$ cat src/rtl/throw_ctl_pkg.sv
// Shared types and helpers for the projectile throw controller.
// Result codes, FSM states and the wind term.
package throw_ctl_pkg;

  typedef enum logic [1:0] {
    RES_NONE,
    RES_TARGET,
    RES_WALL,
    RES_OUT
  } result_t;

  typedef enum logic [1:0] {
    ST_IDLE,
    ST_FLIGHT,
    ST_DONE
  } throw_state_t;

  localparam int WIND_CALM = 50;
  localparam int WIND_BASE = 5;
  localparam int WIND_SPAN = 5;

  // Calm gives zero; any breeze jumps straight to +/-5 then scales to +/-10.
  function automatic logic signed [13:0] wind_term(input logic [6:0] w);
    int wi;
    int t;
    wi = int'(w);
    if (wi < WIND_CALM)
      t = -WIND_BASE - ((WIND_CALM - wi) * WIND_SPAN) / WIND_CALM;
    else if (wi > WIND_CALM)
      t = WIND_BASE + ((wi - WIND_CALM) * WIND_SPAN) / WIND_CALM;
    else
      t = 0;
    return 14'(t);
  endfunction

endpackage

$ cat src/rtl/throw_ctl_tick.sv
// Physics step divider for the throw controller.
// Pulses step on the last count of each DIV-cycle period.
module tick_gen #(
  parameter int DIV = 1300000
) (
  input  logic clk,
  input  logic rst_n,
  input  logic clr,
  output logic step
);

  localparam int W = $clog2(DIV);
  localparam logic [W-1:0] LAST = W'(DIV - 1);

  logic [W-1:0] cnt;

  always_ff @(posedge clk) begin
    if (!rst_n || clr)
      cnt <= '0;
    else if (cnt == LAST)
      cnt <= '0;
    else
      cnt <= cnt + W'(1);
  end

  assign step = (cnt == LAST) && !clr;

endmodule

$ cat src/rtl/throw_ctl.sv
// Ballistic projectile controller, one instance per thrower.
// Integrates the arc per tick and reports the collision result.
module throw_ctl
  import throw_ctl_pkg::*;
#(
  parameter int DIR       = 1,
  parameter int TICK_DIV  = 1300000,
  parameter int START_X   = 140,
  parameter int START_Y   = 350,
  parameter int INIT_VY   = 27,
  parameter int GRAVITY   = 1,
  parameter int FORCE_NUM = 18,
  parameter int X_MAX     = 1023,
  parameter int FLOOR_Y   = 190,
  parameter int TGT_XL    = 0,
  parameter int TGT_XR    = 157,
  parameter int TGT_YB    = 243,
  parameter int TGT_YT    = 341,
  parameter int WALL_XL   = 475,
  parameter int WALL_XR   = 549,
  parameter int WALL_YT   = 527
) (
  input  logic               clk,
  input  logic               rst_n,
  input  logic               enable,
  input  logic               abort,
  input  logic [9:0]         throw_force,
  input  logic [6:0]         wind_force,
  output logic signed [11:0] x_pos,
  output logic signed [11:0] y_pos,
  output logic               busy,
  output logic               hit_target,
  output logic [1:0]         result,
  output logic               throw_done
);

  localparam logic signed [11:0] SX = 12'(START_X);
  localparam logic signed [11:0] SY = 12'(START_Y);
  localparam logic signed [13:0] P_VY = 14'(INIT_VY);
  localparam logic signed [13:0] P_G = 14'(GRAVITY);
  localparam logic signed [13:0] P_XMAX = 14'(X_MAX);
  localparam logic signed [13:0] P_FLR = 14'(FLOOR_Y);
  localparam logic signed [13:0] P_TXL = 14'(TGT_XL);
  localparam logic signed [13:0] P_TXR = 14'(TGT_XR);
  localparam logic signed [13:0] P_TYB = 14'(TGT_YB);
  localparam logic signed [13:0] P_TYT = 14'(TGT_YT);
  localparam logic signed [13:0] P_WXL = 14'(WALL_XL);
  localparam logic signed [13:0] P_WXR = 14'(WALL_XR);
  localparam logic signed [13:0] P_WYT = 14'(WALL_YT);

  throw_state_t state_q, state_d;
  result_t coll, res_q;

  logic signed [11:0] x_q, y_q;
  logic signed [13:0] vx_q, vy_q;
  logic signed [13:0] nx, ny, vx0;
  logic signed [11:0] cx, cy;
  logic hit_q, step;
  logic in_tgt, in_wall, in_out;
  int mag;

  tick_gen #(.DIV(TICK_DIV)) u_tick (
    .clk   (clk),
    .rst_n (rst_n),
    .clr   (state_q != ST_FLIGHT),
    .step  (step)
  );

  always_comb begin
    mag = (int'(throw_force) * FORCE_NUM) / 100;
    vx0 = 14'(DIR * mag) + wind_term(wind_force);
  end

  assign nx = {{2{x_q[11]}}, x_q} + vx_q;
  assign ny = {{2{y_q[11]}}, y_q} + vy_q;

  assign in_tgt = (nx >= P_TXL) && (nx <= P_TXR)
               && (ny >= P_TYB) && (ny <= P_TYT);
  assign in_wall = (nx >= P_WXL) && (nx <= P_WXR)
                && (ny >= P_FLR) && (ny <= P_WYT);
  assign in_out = (ny <= P_FLR) || nx[13] || (nx > P_XMAX);

  always_comb begin
    coll = RES_NONE;
    if (in_tgt)
      coll = RES_TARGET;
    else if (in_wall)
      coll = RES_WALL;
    else if (in_out)
      coll = RES_OUT;
  end

  // Impact point is pinned back inside the playfield for the sprite.
  assign cx = nx[13] ? '0 : (nx > P_XMAX) ? 12'(X_MAX) : nx[11:0];
  assign cy = (ny < P_FLR) ? 12'(FLOOR_Y) : ny[11:0];

  always_ff @(posedge clk) begin
    if (!rst_n)
      state_q <= ST_IDLE;
    else
      state_q <= state_d;
  end

  always_comb begin
    state_d = state_q;
    case (state_q)
      ST_IDLE:   if (enable) state_d = ST_FLIGHT;
      ST_FLIGHT: begin
        if (abort)
          state_d = ST_IDLE;
        else if (step && coll != RES_NONE)
          state_d = ST_DONE;
      end
      ST_DONE:   if (abort || !enable) state_d = ST_IDLE;
      default:   state_d = ST_IDLE;
    endcase
  end

  always_comb begin
    busy       = (state_q == ST_FLIGHT);
    throw_done = (state_q == ST_DONE);
  end

  always_ff @(posedge clk) begin
    if (!rst_n) begin
      x_q   <= SX;
      y_q   <= SY;
      vx_q  <= '0;
      vy_q  <= '0;
      res_q <= RES_NONE;
      hit_q <= 1'b0;
    end else begin
      hit_q <= 1'b0;
      if (state_d == ST_IDLE) begin
        x_q   <= SX;
        y_q   <= SY;
        res_q <= RES_NONE;
      end else if (state_q == ST_IDLE) begin
        vx_q <= vx0;
        vy_q <= P_VY;
      end else if (state_q == ST_FLIGHT && step) begin
        vy_q <= vy_q - P_G;
        if (coll != RES_NONE) begin
          x_q   <= cx;
          y_q   <= cy;
          res_q <= coll;
          hit_q <= (coll == RES_TARGET);
        end else begin
          x_q <= nx[11:0];
          y_q <= ny[11:0];
        end
      end
    end
  end

  assign x_pos      = x_q;
  assign y_pos      = y_q;
  assign result     = res_q;
  assign hit_target = hit_q;

endmodule

$ cat config.mk
export PLATFORM = ihp-sg13g2
export DESIGN_NAME = throw_ctl
export DESIGN_NICKNAME = d
export VERILOG_FILES = /design/src/rtl/throw_ctl_pkg.sv /design/src/rtl/throw_ctl_tick.sv /design/src/rtl/throw_ctl.sv
export SDC_FILE = /design/constraint.sdc
export NUM_CORES = 1
export LEC_CHECK = 0
export BUFFER_PORTS_ARGS = -buffer_cell sg13g2_buf_4
export CAP_MARGIN = 20
export CORE_MARGIN = 25
export CORE_UTILIZATION = 45
export DETAILED_ROUTE_END_ITERATION = 10
export SLEW_MARGIN = 25
export SYNTH_ARGS = -nofsm -noshare
export SYNTH_HDL_FRONTEND = slang
export SYNTH_SLANG_ARGS = --single-unit
$ cat constraint.sdc
create_clock -name clk -period 5.53 [get_ports clk]
set_input_delay 0.553 -clock clk [delete_from_list [all_inputs] [get_ports clk]]
set_output_delay 0.553 -clock clk [all_outputs]
set_load 0.03 [all_outputs]
; ---- Word level (Yosys, flattened, before mapping)
; Cells that the tools add are included.
[totals]
input_bits = 21
elab_cells = 90
out_inout_bits = 29
ff_bits = 78
[op_classes]
n_bitwise = 5
n_mux = 17
n_div = 3
order_cmp = 13
n_reduce_logical = 27
n_eq_ne = 5
add_sub_neg = 9
multipliers = 3
[ops]
columns = cell, n
row1 = $div A32 B7 Y32 const B, 2
row2 = $mux W12, 5
row3 = $mux W14, 4
row4 = $add A14 B14 Y14, 3
row5 = $div A32 B8 Y32 const B, 1
row6 = $ge A14 B9 Y1 const B, 2
row7 = $le A14 B11 Y1 const B, 2
row8 = $le A14 B9 Y1 const B, 2
row9 = $mul A8 B4 Y12 const B, 2
row10 = $add A21 B1 Y21 const B, 1
row11 = $eq A21 B21 Y1 const B, 1
row12 = $add A4 B14 Y14 const A, 1
row13 = $ge A14 B1 Y1 const B, 1
row14 = $ge A14 B10 Y1 const B, 1
row15 = $gt A14 B11 Y1 const B, 1
row16 = $le A14 B10 Y1 const B, 1
row17 = $lt A14 B9 Y1 const B, 1
row18 = $mul A10 B4 Y14 const B, 1
row19 = $mux W2, 7
row20 = $sub A14 B2 Y14 const B, 1
row21 = $sub A4 B14 Y14 const A, 1
row22 = $logic_and A1 B1 Y1, 9
row23 = $sub A6 B7 Y8 const A, 1
row24 = $sub A7 B6 Y8 const B, 1
row25 = 15 further kinds, 30

; ---- Logic depth before layout (Yosys ltp)
; Gate-level depths: netlist (run 1).
[depth]
ltp_word = 15
depth_mapped = 35
mapped_depth_nobuf = 24

; ---- Cells and area by module
; Synthesis (run 1) repeated with hierarchy kept, for this count alone.
[unflattened]
hier_cells = 1270
hier_area_um2 = 15467.9
[modules_own_cells]
columns = mod, seq_area_each_um2, cells_per_inst, area_per_inst_um2, instances
row1 = throw_ctl, 2449.4, 1144, 13288.9, 1
row2 = tick_gen, 1028.8, 126, 2179.1, 1

; ---- Worst setup path before layout (run 1)
; No wires, ideal clock.
[synth_timing]
path_kind = input port to flip-flop
startpoint = input port throw_force[5]
endpoint = register vx_q[6]
setup_time_ns = 0.120
path_stages = 31
path_buffers = 7
path_slack_ns = 0.771
t_required_ns = 5.410
t_arrival_ns = 4.638
cell_sequence = buf_8 xor2_1 mux2_1 a221oi_1 buf_2 o21ai_1 a21o_1 a221oi_1 buf_2 and2_1 o21ai_1 buf_2 a221oi_1 a221oi_1 buf_4 a21o_2 buf_8 a221oi_1 o21ai_1 o21ai_1 xnor2_1 o21ai_1 and3_2 mux2_1 nor4_1 nor4_2 o21ai_1 buf_4 and4_1 or4_1 and4_1
[synth_via]
elab_chain_len = 3
[synth_rtl]
columns = item, line
row1 = start: declaration, throw_ctl.sv:27  ; input logic [9:0] throw_force,
row2 = $mul A10 B4 Y14, throw_ctl.sv:70  ; mag = (int'(throw_force) * FORCE_NUM) / 100;
row3 = $div A32 B8 Y32, throw_ctl.sv:70
row4 = $add A14 B14 Y14, throw_ctl.sv:71  ; vx0 = 14'(DIR * mag) + wind_term(wind_force);
row5 = end signal: assignment, throw_ctl.sv:139  ; vx_q <= vx0;
row6 = end: declaration, throw_ctl.sv:55  ; logic signed [13:0] vx_q, vy_q;
; Every way passes these cells.
; A chain may end at the register's enable or synchronous reset.

; ---- Final worst setup path (run 1)
[layout_timing]
startpoint = input port throw_force[8]
endpoint = register vx_q[6]
; Same word-level chain as after synthesis.

==> results of run 1 <==
-- critical path, delay by kind of cell --
family | cells | cell delay (ns)
buffers and inverters | 6 | 0.73
AO/OA/AOI/OAI | 11 | 1.85
AND/OR/NAND/NOR | 10 | 1.53
XOR/XNOR | 2 | 0.40
multiplexers | 1 | 0.22
-- Yosys cell counts (all sizes together), types with 15 or more instances --
| master | number | area share (%) |
|---|---|---|
| nor2 | 130 | 6.6 |
| nand2 | 116 | 5.8 |
| a21oi | 113 | 7.2 |
| o21ai | 106 | 6.6 |
| buf | 102 | 5.9 |
| xnor2 | 73 | 7.3 |
| dfrbpq | 71 | 24 |
| nand3 | 56 | 3.5 |
| inv | 51 | 1.9 |
| a21o | 45 | 4.0 |
| nor3 | 40 | 2.6 |
| and2 | 38 | 2.4 |
| xor2 | 32 | 3.2 |
| a221oi | 28 | 2.8 |
| nand2b | 25 | 1.6 |
| a22oi | 24 | 1.8 |
| nand4 | 24 | 1.8 |
| or2 | 24 | 1.5 |
| nor4 | 22 | 2.0 |
| mux2 | 17 | 2.1 |
| and3 | 15 | 1.3 |
| nor2b | 15 | 0.94 |
-- per-stage QoR --
step / power [W] / std cells / hold slack (ns) / setup slack (ns)
final: 0.00260 / 1326 / 0.302 / 0.420
after global routing: 0.00277 / 1326 / 0.326 / 0.0440
after CTS: 0.00257 / 1321 / 0.305 / 0.229
after detailed placement: 0.00194 / 1295 / 0.297 / -0.0601
after global placement: 0.00193 / 1295 / 0.289 / 0.226
after floorplan: 0.00176 / 1275 / 0.270 / 0.771
-- cell families after synthesis --
| kind of cell | share of synthesized area, % |
|---|---|
| other | 0.100 |
| AND/OR/NAND/NOR | 33.1 |
| multiplexers | 2.13 |
| XOR/XNOR | 10.5 |
| flip-flops | 24.0 |
| AO/OA/AOI/OAI | 22.4 |
| buffers and inverters | 7.77 |
-- power groups by stage --
stage                     registers [W]  clock network [W]  logic, W
final                          0.000735           0.000617   0.00124
after global routing           0.000737           0.000653   0.00138
after CTS                      0.000735           0.000629   0.00120
after detailed placement       0.000741                  0   0.00120
after global placement         0.000740                  0   0.00119
after floorplan                0.000735                  0   0.00103
-- what timing repair did --
action | CTS | global route
setup endpoints to repair | 0 | 6
gates resized for setup | 0 | 1
hold endpoints to repair | 0 | 0
setup buffers | 0 | 5
-- final timing paths --
check / from / end / cells past startpoint
worst min register to register: u_tick.cnt[0] / u_tick.cnt[0] / 1
worst min-delay path: u_tick.cnt[0] / u_tick.cnt[0] / 1
worst max register to register: vy_q[1] / x_pos[1] / 25
worst max-delay path: throw_force[8] / vx_q[6] / 30
-- flip-flops by register name, summed over array words and instances (netlist names) --
| register | count |
|---|---|
| hit_target | 1 |
| result | 2 |
| state_q | 2 |
| u_tick.cnt | 21 |
| vx_q | 9 |
| vy_q | 14 |
| x_pos | 10 |
| y_pos | 12 |
-- final cells by class --
| class | count | area (um2) |
|---|---|---|
| Inverter | 51 | 278 |
| Tie cell | 73 | 530 |
| Sequential cell | 71 | 3480 |
| Multi-Input combinational cell | 978 | 9890 |
| Clock buffer | 17 | 749 |
| Timing Repair Buffer | 127 | 1270 |
| Clock inverter | 9 | 49.0 |
| Fill cell | 1943 | 15600 |
-- per-layer routing --
layer   wire, um  share of wire [%]
Metal5         2             0.0071
Metal4       937                3.3
Metal3     12300                 44
Metal2     15000                 53
==> metrics.txt, run 1 <==
Placer Congestion approximately 0.48; Worst VDD drop 8.46 mV; max-slew violations 0; final net count roughly 1,300; Total Wirelength 28,200 um; LEAKAGE ~1000 nW; core area 31,800 um2; power per standard cell area between 150 and 200 nW/um2; net switching power a little over 0.0009 W; Num CTS Buffers 17; CP Class input port to register; drt first pass iters 5; Slowest-stage cell, CP a221oi_1; Pint around 0.0017 W; Tightest Hold Check Type register to register; Max Clock Skew 0.0232 ns; TNS Setup 0 ns; post-synthesis register bit count 71; Std-Cell Rows 47; worst path required time 5.71 ns; commonest non-fill, non-tap cell in the layout nor2_1; setup slack, reg-to-reg about 1.4 ns; Metal3 track demand over resource 10.9%; CTS tree built; drt drc 0; vias in the first global route around 8,000; post-layout min period approximately 5.1 ns; Starting Density about 46%; Hold-fix buffers, CTS 0; Syn. warnings 1; sequential area share after synthesis 24.0%; gr busiest metal Metal2; share of layout cells above drive strength 1 under 10%; library cells used by synthesis 37; Main synth FF type dfrbpq_1; CP most frequent cell a221oi_1; die area ~53,000 um2; Worst-path clk slew roughly 0.030 ns; largest net degree at the start of global routing 17; remaining antenna violation count 0; Metal2 global-route usage approximately 18%; initial antenna violation count 0; CP arrival between 5 and 6 ns; Logic pwr share a little under half; port bufs 47; clock sinks 71; area grow syn2layout 12.0%; Max Fclk 196 MHz; Crit Path Max Fanout 7; Syn Area/Cell 12.1 um2; initial drt markers roughly 370; first-pass GRT wire length 46,100 um; CP max stage delay roughly 0.29 ns; n_taps 0; RSZ-0062 raised after global routing false; crit end category register; Worst-Skew Late Latency approximately 0.30 ns; pins over their fanout limit 1; Wirelength per Cell about 21 um; gr usage total around 7%; post-layout util around half; number of H-tree levels 4; Slew @ Worst Pin 0.330 ns; CTS root buf buf_8; I/O pin cnt 50; DP HPWL 22,600 um; Tcrit/Tclk final 92.4%; GR Util Metal4 0.218%; DR vias between 8,000 and 9,000; Cell Area, Placed 15,400 um2; Vias/cell 6.24; grt ovf 0; Die H ~230 um; sequential power share approximately 28%; failing checks fanout limit; status finished with violations; cell area after layout 16,300 um2; most frequent cells in the layout 128 x nor2_1, 115 x nand2_1, 109 x a21oi_1, 106 x o21ai_1, 77 x buf_1; Hold Fails Final Rpt 0; Die Width 230 um; clock buffer depth 2; Sw Ratio 35.9%; n_diodes 0; max_cap viols 0; Syn Std Cell Area around 15,000 um2; setup violators final 0; crit start category input port; Cells after Synth between 1,000 and 1,500; Slew headroom roughly 87%; Clk pwr share between 20% and 30%
No activity file was read; power rests on OpenSTA's default activity.
==> run 2, diff against run 1 <==
--- a/config.mk
+++ b/config.mk
@@ -7,10 +7,11 @@
 export LEC_CHECK = 0
 export BUFFER_PORTS_ARGS = -buffer_cell sg13g2_buf_4
 export CAP_MARGIN = 20
+export CORE_ASPECT_RATIO = 1.75
 export CORE_MARGIN = 25
 export CORE_UTILIZATION = 45
 export DETAILED_ROUTE_END_ITERATION = 10
-export SLEW_MARGIN = 25
+export SLEW_MARGIN = 40
 export SYNTH_ARGS = -nofsm -noshare
 export SYNTH_HDL_FRONTEND = slang
 export SYNTH_SLANG_ARGS = --single-unit
==> constraint.sdc (replaced) <==
create_clock -name clk -period 5.53 [get_ports clk]
set_input_delay 1.106 -clock clk [delete_from_list [all_inputs] [get_ports clk]]
set_output_delay 1.106 -clock clk [all_outputs]
set_load 0.03 [all_outputs]
==> run 2 against run 1 <==
Against the previous run:
- clock power increased by 2%
- largest cell class unchanged
- the run now ends clean
- routed wire length increased by 12%
- clock skew decreased by 0.016 ns
- first-iteration DRC count increased by 63%
==> metrics.txt, run 2 (same netlist as run 1, synthesis figures left out) <==
status completed; Slew headroom 84.3%; core area between 30,000 and 40,000 um2; Worst VDD drop around 6.6 mV; Starting Density approximately 46%; max_cap viols 0; CP arrival 5.44 ns; Max Fclk around 190 MHz; grt ovf 0; initial drt markers between 600 and 700; Slew @ Worst Pin between 0.3 and 0.4 ns; remaining antenna violation count 0; CP most frequent cell o21ai_1; port bufs 47; total chip power between 0.002 and 0.003 W; Max Clock Skew 0.00760 ns; worst r2r src y_pos[1]; gr usage total 7.98%; TNS Setup 0 ns; Die Width 186 um; final net count approximately 1,400; vias in the first global route ~8,100; CP startpoint throw_force[5]; commonest non-fill, non-tap cell in the layout buf_1; Cell Area, Placed 15,900 um2; max reg flops 21; max-slew violations 0; Vias/cell 6.31; Fillers about 2,000; pins over their fanout limit 0; clock buffer depth 3; largest net degree at the start of global routing 9; CP Class input port to register; Die H 288 um; first-pass GRT wire length around 50,000 um; drt drc 0; Placer Congestion between 0.5 and 0.6; clock sinks between 70 and 80; crit end category register; DR vias slightly below 9,000; Tightest Hold Check Type register to register; Std-Cell Rows between 60 and 70; Tcrit/Tclk final 95.5%; CP max stage delay roughly 0.22 ns; power per standard cell area approximately 160 nW/um2; worst path required time roughly 5.7 ns; cell area after layout 16,800 um2; most frequent cells in the layout 134 x buf_1, 128 x nor2_1, 114 x nand2_1, 108 x a21oi_1, 106 x o21ai_1; setup violators final 0; DP HPWL approximately 26,000 um; crit start category input port; Crit Path Max Fanout 8; Total Wirelength 31,700 um; Hold Fails Final Rpt 0; share of layout cells above drive strength 1 under 10%; LEAKAGE 982 nW; number of H-tree levels 4; n_taps 0; Worst-path clk slew around 0.03 ns; Worst-Skew Late Latency 0.28 ns; I/O pin cnt 50; post-layout util 53.1%; Cells after DPL around 1,400; drt first pass iters 4; post-layout min period roughly 5.3 ns; Num CTS Buffers 25; CTS root buf buf_8; hold path start u_tick.cnt[0]; Hold-fix buffers, CTS 0; Slowest-stage cell, CP o21ai_1; n_diodes 0; die area 53,400 um2; Wirelength per Cell roughly 23 um; CTS tree built; area grow syn2layout 15.8%; Largest Register u_tick.cnt; initial antenna violation count 0; Final Non-Filler Cells between 1,000 and 1,500
-- run 2: area by class of cell --
class | count | area, um2 | area share (%)
Multi-Input combinational cell | 978 | 9920 | 59.0
Timing Repair Buffer | 194 | 1790 | 10.7
Inverter | 51 | 278 | 1.65
Clock inverter | 7 | 38.1 | 0.227
Clock buffer | 25 | 764 | 4.55
Tie cell | 73 | 530 | 3.15
Sequential cell | 71 | 3480 | 20.7
-- run 2: worst paths after layout --
path	slack (ns)	cells past startpoint	end
worst min-delay path	0.30	1	u_tick.cnt[0]
worst max-delay path	0.25	31	vx_q[6]
worst max register to register	1.30	25	x_pos[6]
worst min register to register	0.30	1	u_tick.cnt[0]
-- run 2: per-layer routing --
| layer | track usage (%) | routed length, um | vias up |
|---|---|---|---|
| Metal1 | - | - | 4555 |
| Metal2 | 23.8 | 18400 | 3886 |
| Metal3 | 9.19 | 10500 | 392 |
| Metal4 | 0.633 | 2820 | 0 |
| Metal5 | 0 | 0 | - |
-- run 2: power by group --
part,internal (W),switching [W],total (W)
combinational,0.000593,0.000790,0.00138
clock,0.000438,0.000193,0.000631
sequential,0.000719,0.0000195,0.000739
-- run 2: per-stage QoR --
stage	hold slack, ns	setup slack [ns]
floorplan	0.270	0.218
global placement	0.294	0.0411
detailed placement	0.294	-0.0115
CTS	0.303	0.265
global route	0.327	-0.0107
finish	0.298	0.249
-- run 2: critical path: cells and delay by family --
family / cells / cell delay (ns)
simple gates: 11 / 1.46
compound gates: 10 / 1.39
buf+inv: 7 / 0.91
mux: 2 / 0.39
xor+xnor: 1 / 0.16
-- run 2: repair_timing --
action / in CTS / in global routing
endpoints found under the setup margin: 0 / 6
resized for setup: 0 / 11
setup buffers: 0 / 10
==> run 3, diff against run 2 <==
--- a/config.mk
+++ b/config.mk
@@ -14,4 +14,5 @@
 export SLEW_MARGIN = 40
 export SYNTH_ARGS = -nofsm -noshare
 export SYNTH_HDL_FRONTEND = slang
+export SYNTH_HIERARCHICAL = 1
 export SYNTH_SLANG_ARGS = --single-unit
==> run 3 against run 2 <==
Against the previous run:
- die area grew 5.1%
- critical path type unchanged
- cell count rose by 3.6%
- clock-buffer cell count stayed put
- routed wire length grew 7.4%
- register-to-register slack got worse by 0.35 ns
- utilization shrank 1.1 points
- fmax is 1.2% lower
==> metrics.txt, run 3 <==
synth top area cells dfrbpq_1 22%, o21ai_1 6.0%, nor2_1 6.0%; Slew @ Worst Pin between 0.4 and 0.5 ns; Slowest-stage cell, CP or4_1; commonest non-fill, non-tap cell in the layout buf_1; top-area cell type share of the netlist area between 20 and 25%; Tightest Hold Check Type register to register; post-synthesis register bit count 71; Post-synth top cells 127 x nor2_1, 103 x o21ai_1, 95 x a21oi_1, 95 x nand2_1, 83 x buf_1; remaining antenna violation count 0; total chip power 0.00276 W; CP most frequent cell a221oi_1; drt drc 0; setup ws final around 0.18 ns; pins over their fanout limit 0; max_cap viols 0; drt first pass iters 5; Crit Path Max Fanout 8; most frequent cells in the layout 129 x buf_1, 126 x nor2_1, 103 x o21ai_1, 95 x nand2_1, 95 x a21oi_1; power per standard cell area around 160 nW/um2; Tcrit/Tclk final 96.7%; DR WL Metal4 3340 um; setup violators final 0; worst path required time between 5 and 6 ns; Vias/cell about 6.6; port bufs between 40 and 50; Worst VDD drop 8.03 mV; sequential area share after synthesis 22.5%; multi-input logic area roughly 11,000 um2; Slew headroom 80.8%; CTS root buf buf_8; n_diodes 0; crit end category register; Storage cell area 3480 um2; Hold-fix buffers, CTS 0; clock sinks approximately 70; CP max stage delay ~0.23 ns; Num CTS Buffers 25; cell area after layout ~18,000 um2; area grow syn2layout 13.6%; I/O pin cnt 50; Syn Std Cell Area roughly 15,000 um2; max-slew violations 0; Die Width about 190 um; share of layout cells above drive strength 1 7.87%; library cells used by synthesis 38; Syn Area/Cell about 12 um2; CTS tree built; Worst-Skew Late Latency 0.28 ns; final net count ~1,500; LEAKAGE about 1100 nW; crit start category input port; CP Class input port to register; CP arrival between 5 and 6 ns; largest net degree at the start of global routing 9; top-count cell post-synth nor2_1; Die H 295 um; gr usage total 7.96%; Main synth FF type dfrbpq_1; Fillers roughly 2,100; largest area contributor in the netlist dfrbpq_1; TNS Setup 0 ns; wire length on Metal2 19,900 um; Largest Register u_tick/cnt; number of H-tree levels 4; max reg flops 21; DP HPWL approximately 28,000 um; post-layout util a little over half; grt ovf 0; clock buffer depth 3; Starting Density 45.8%; Worst-path clk slew 0.03 ns; initial drt markers ~700; first-pass GRT wire length around 54,000 um; pre-CTS WS -0.101 ns; vias in the first global route between 8,000 and 9,000; Top Layer Used Metal5; Max Fclk about 190 MHz; Cell Area, Placed ~17,000 um2; Std-Cell Rows between 60 and 70; Metal3 routed WL around 11,000 um; Wirelength per Cell 23.5 um; DR vias 9,542; Max Clock Skew 0.00729 ns; Hold Fails Final Rpt 0; die area ~56,000 um2; post-layout min period 5.35 ns; Placer Congestion about 0.51; Cells after Synth about 1,300; initial antenna violation count 0; core area 33,800 um2; n_taps 0; status completed; Syn. warnings 4; Total Wirelength 34,000 um
==> run 3: cell count changes after synthesis, sizes merged, moves of 13 or more <==
| cell | previous run | this run |
|---|---|---|
| buf | 102 | 119 |
| or3 | 6 | 19 |
| a21oi | 113 | 98 |
| a221oi | 28 | 50 |
| nor3 | 40 | 73 |
| nand3 | 56 | 42 |
| a22oi | 24 | 43 |
| nand2 | 116 | 96 |
==> run 3: cell families (layout without fill, tap and decap cells) <==
| family | Yosys count | after routing | share of synthesized area [%] |
|---|---|---|---|
| flops | 71 | 71 | 22.5 |
| compound gates | 340 | 340 | 23.4 |
| simple gates | 562 | 562 | 32.6 |
| other cells | 3 | 73 | 0.141 |
| buf+inv | 165 | 274 | 8.72 |
| xor+xnor | 104 | 104 | 9.76 |
| mux | 25 | 25 | 2.94 |
==> run 3: repair_timing <==
item | CTS | global route
setup buffers | 0 | 12
endpoints found under the setup margin | 0 | 7
endpoints found under the hold margin | 0 | 0
resized for setup | 0 | 14
==> run 3: area by class of cell <==
class	count	share of cell area (%)
multi-input cells	1031	60.9
flip-flops and latches	71	19.8
repair buffers	196	10.4
clock buffers	25	4.35
tie cells	73	3.01
inverters	46	1.42
clock inverters	7	0.217
==> run 3: final timing paths <==
check | end | depth (start not counted) | start | slack (ns)
max | vx_q[7] | 33 | throw_force[4] | 0.18
min reg2reg | vx_q[7] | 2 | vx_q[7] | 0.29
min | vx_q[7] | 2 | vx_q[7] | 0.29
max reg2reg | vy_q[13] | 23 | y_pos[0] | 0.95
==> run 3: worst max-delay path: cells and delay by family <==
kind,cells,cell delay (ns)
and+or+nand+nor,4,0.71
AOI/OAI and AO/OA,14,1.71
muxes,3,0.49
buffers and inverters,10,1.20
xor gates and xnor gates,2,0.28
==> run 3: through the flow <==
stage	std cells	hold slack [ns]
CTS	1437	0.292
global placement	1405	0.278
finish	1449	0.288
floorplan	1340	0.266
detailed placement	1405	0.285
global route	1449	0.313
==> run 3: where the power goes <==
group          total [W]  switching (W)  internal, W
Combinational    0.00139       0.000785     0.000607
Clock           0.000629       0.000191     0.000438
Sequential      0.000735      0.0000181     0.000717
Total            0.00276       0.000994      0.00176
==> run 3: metal layers <==
layer | vias up | GRT usage, %
Metal1 | 4821 | -
Metal2 | 4269 | 24.4
Metal3 | 449 | 8.51
Metal4 | 3 | 0.740
Metal5 | - | 0
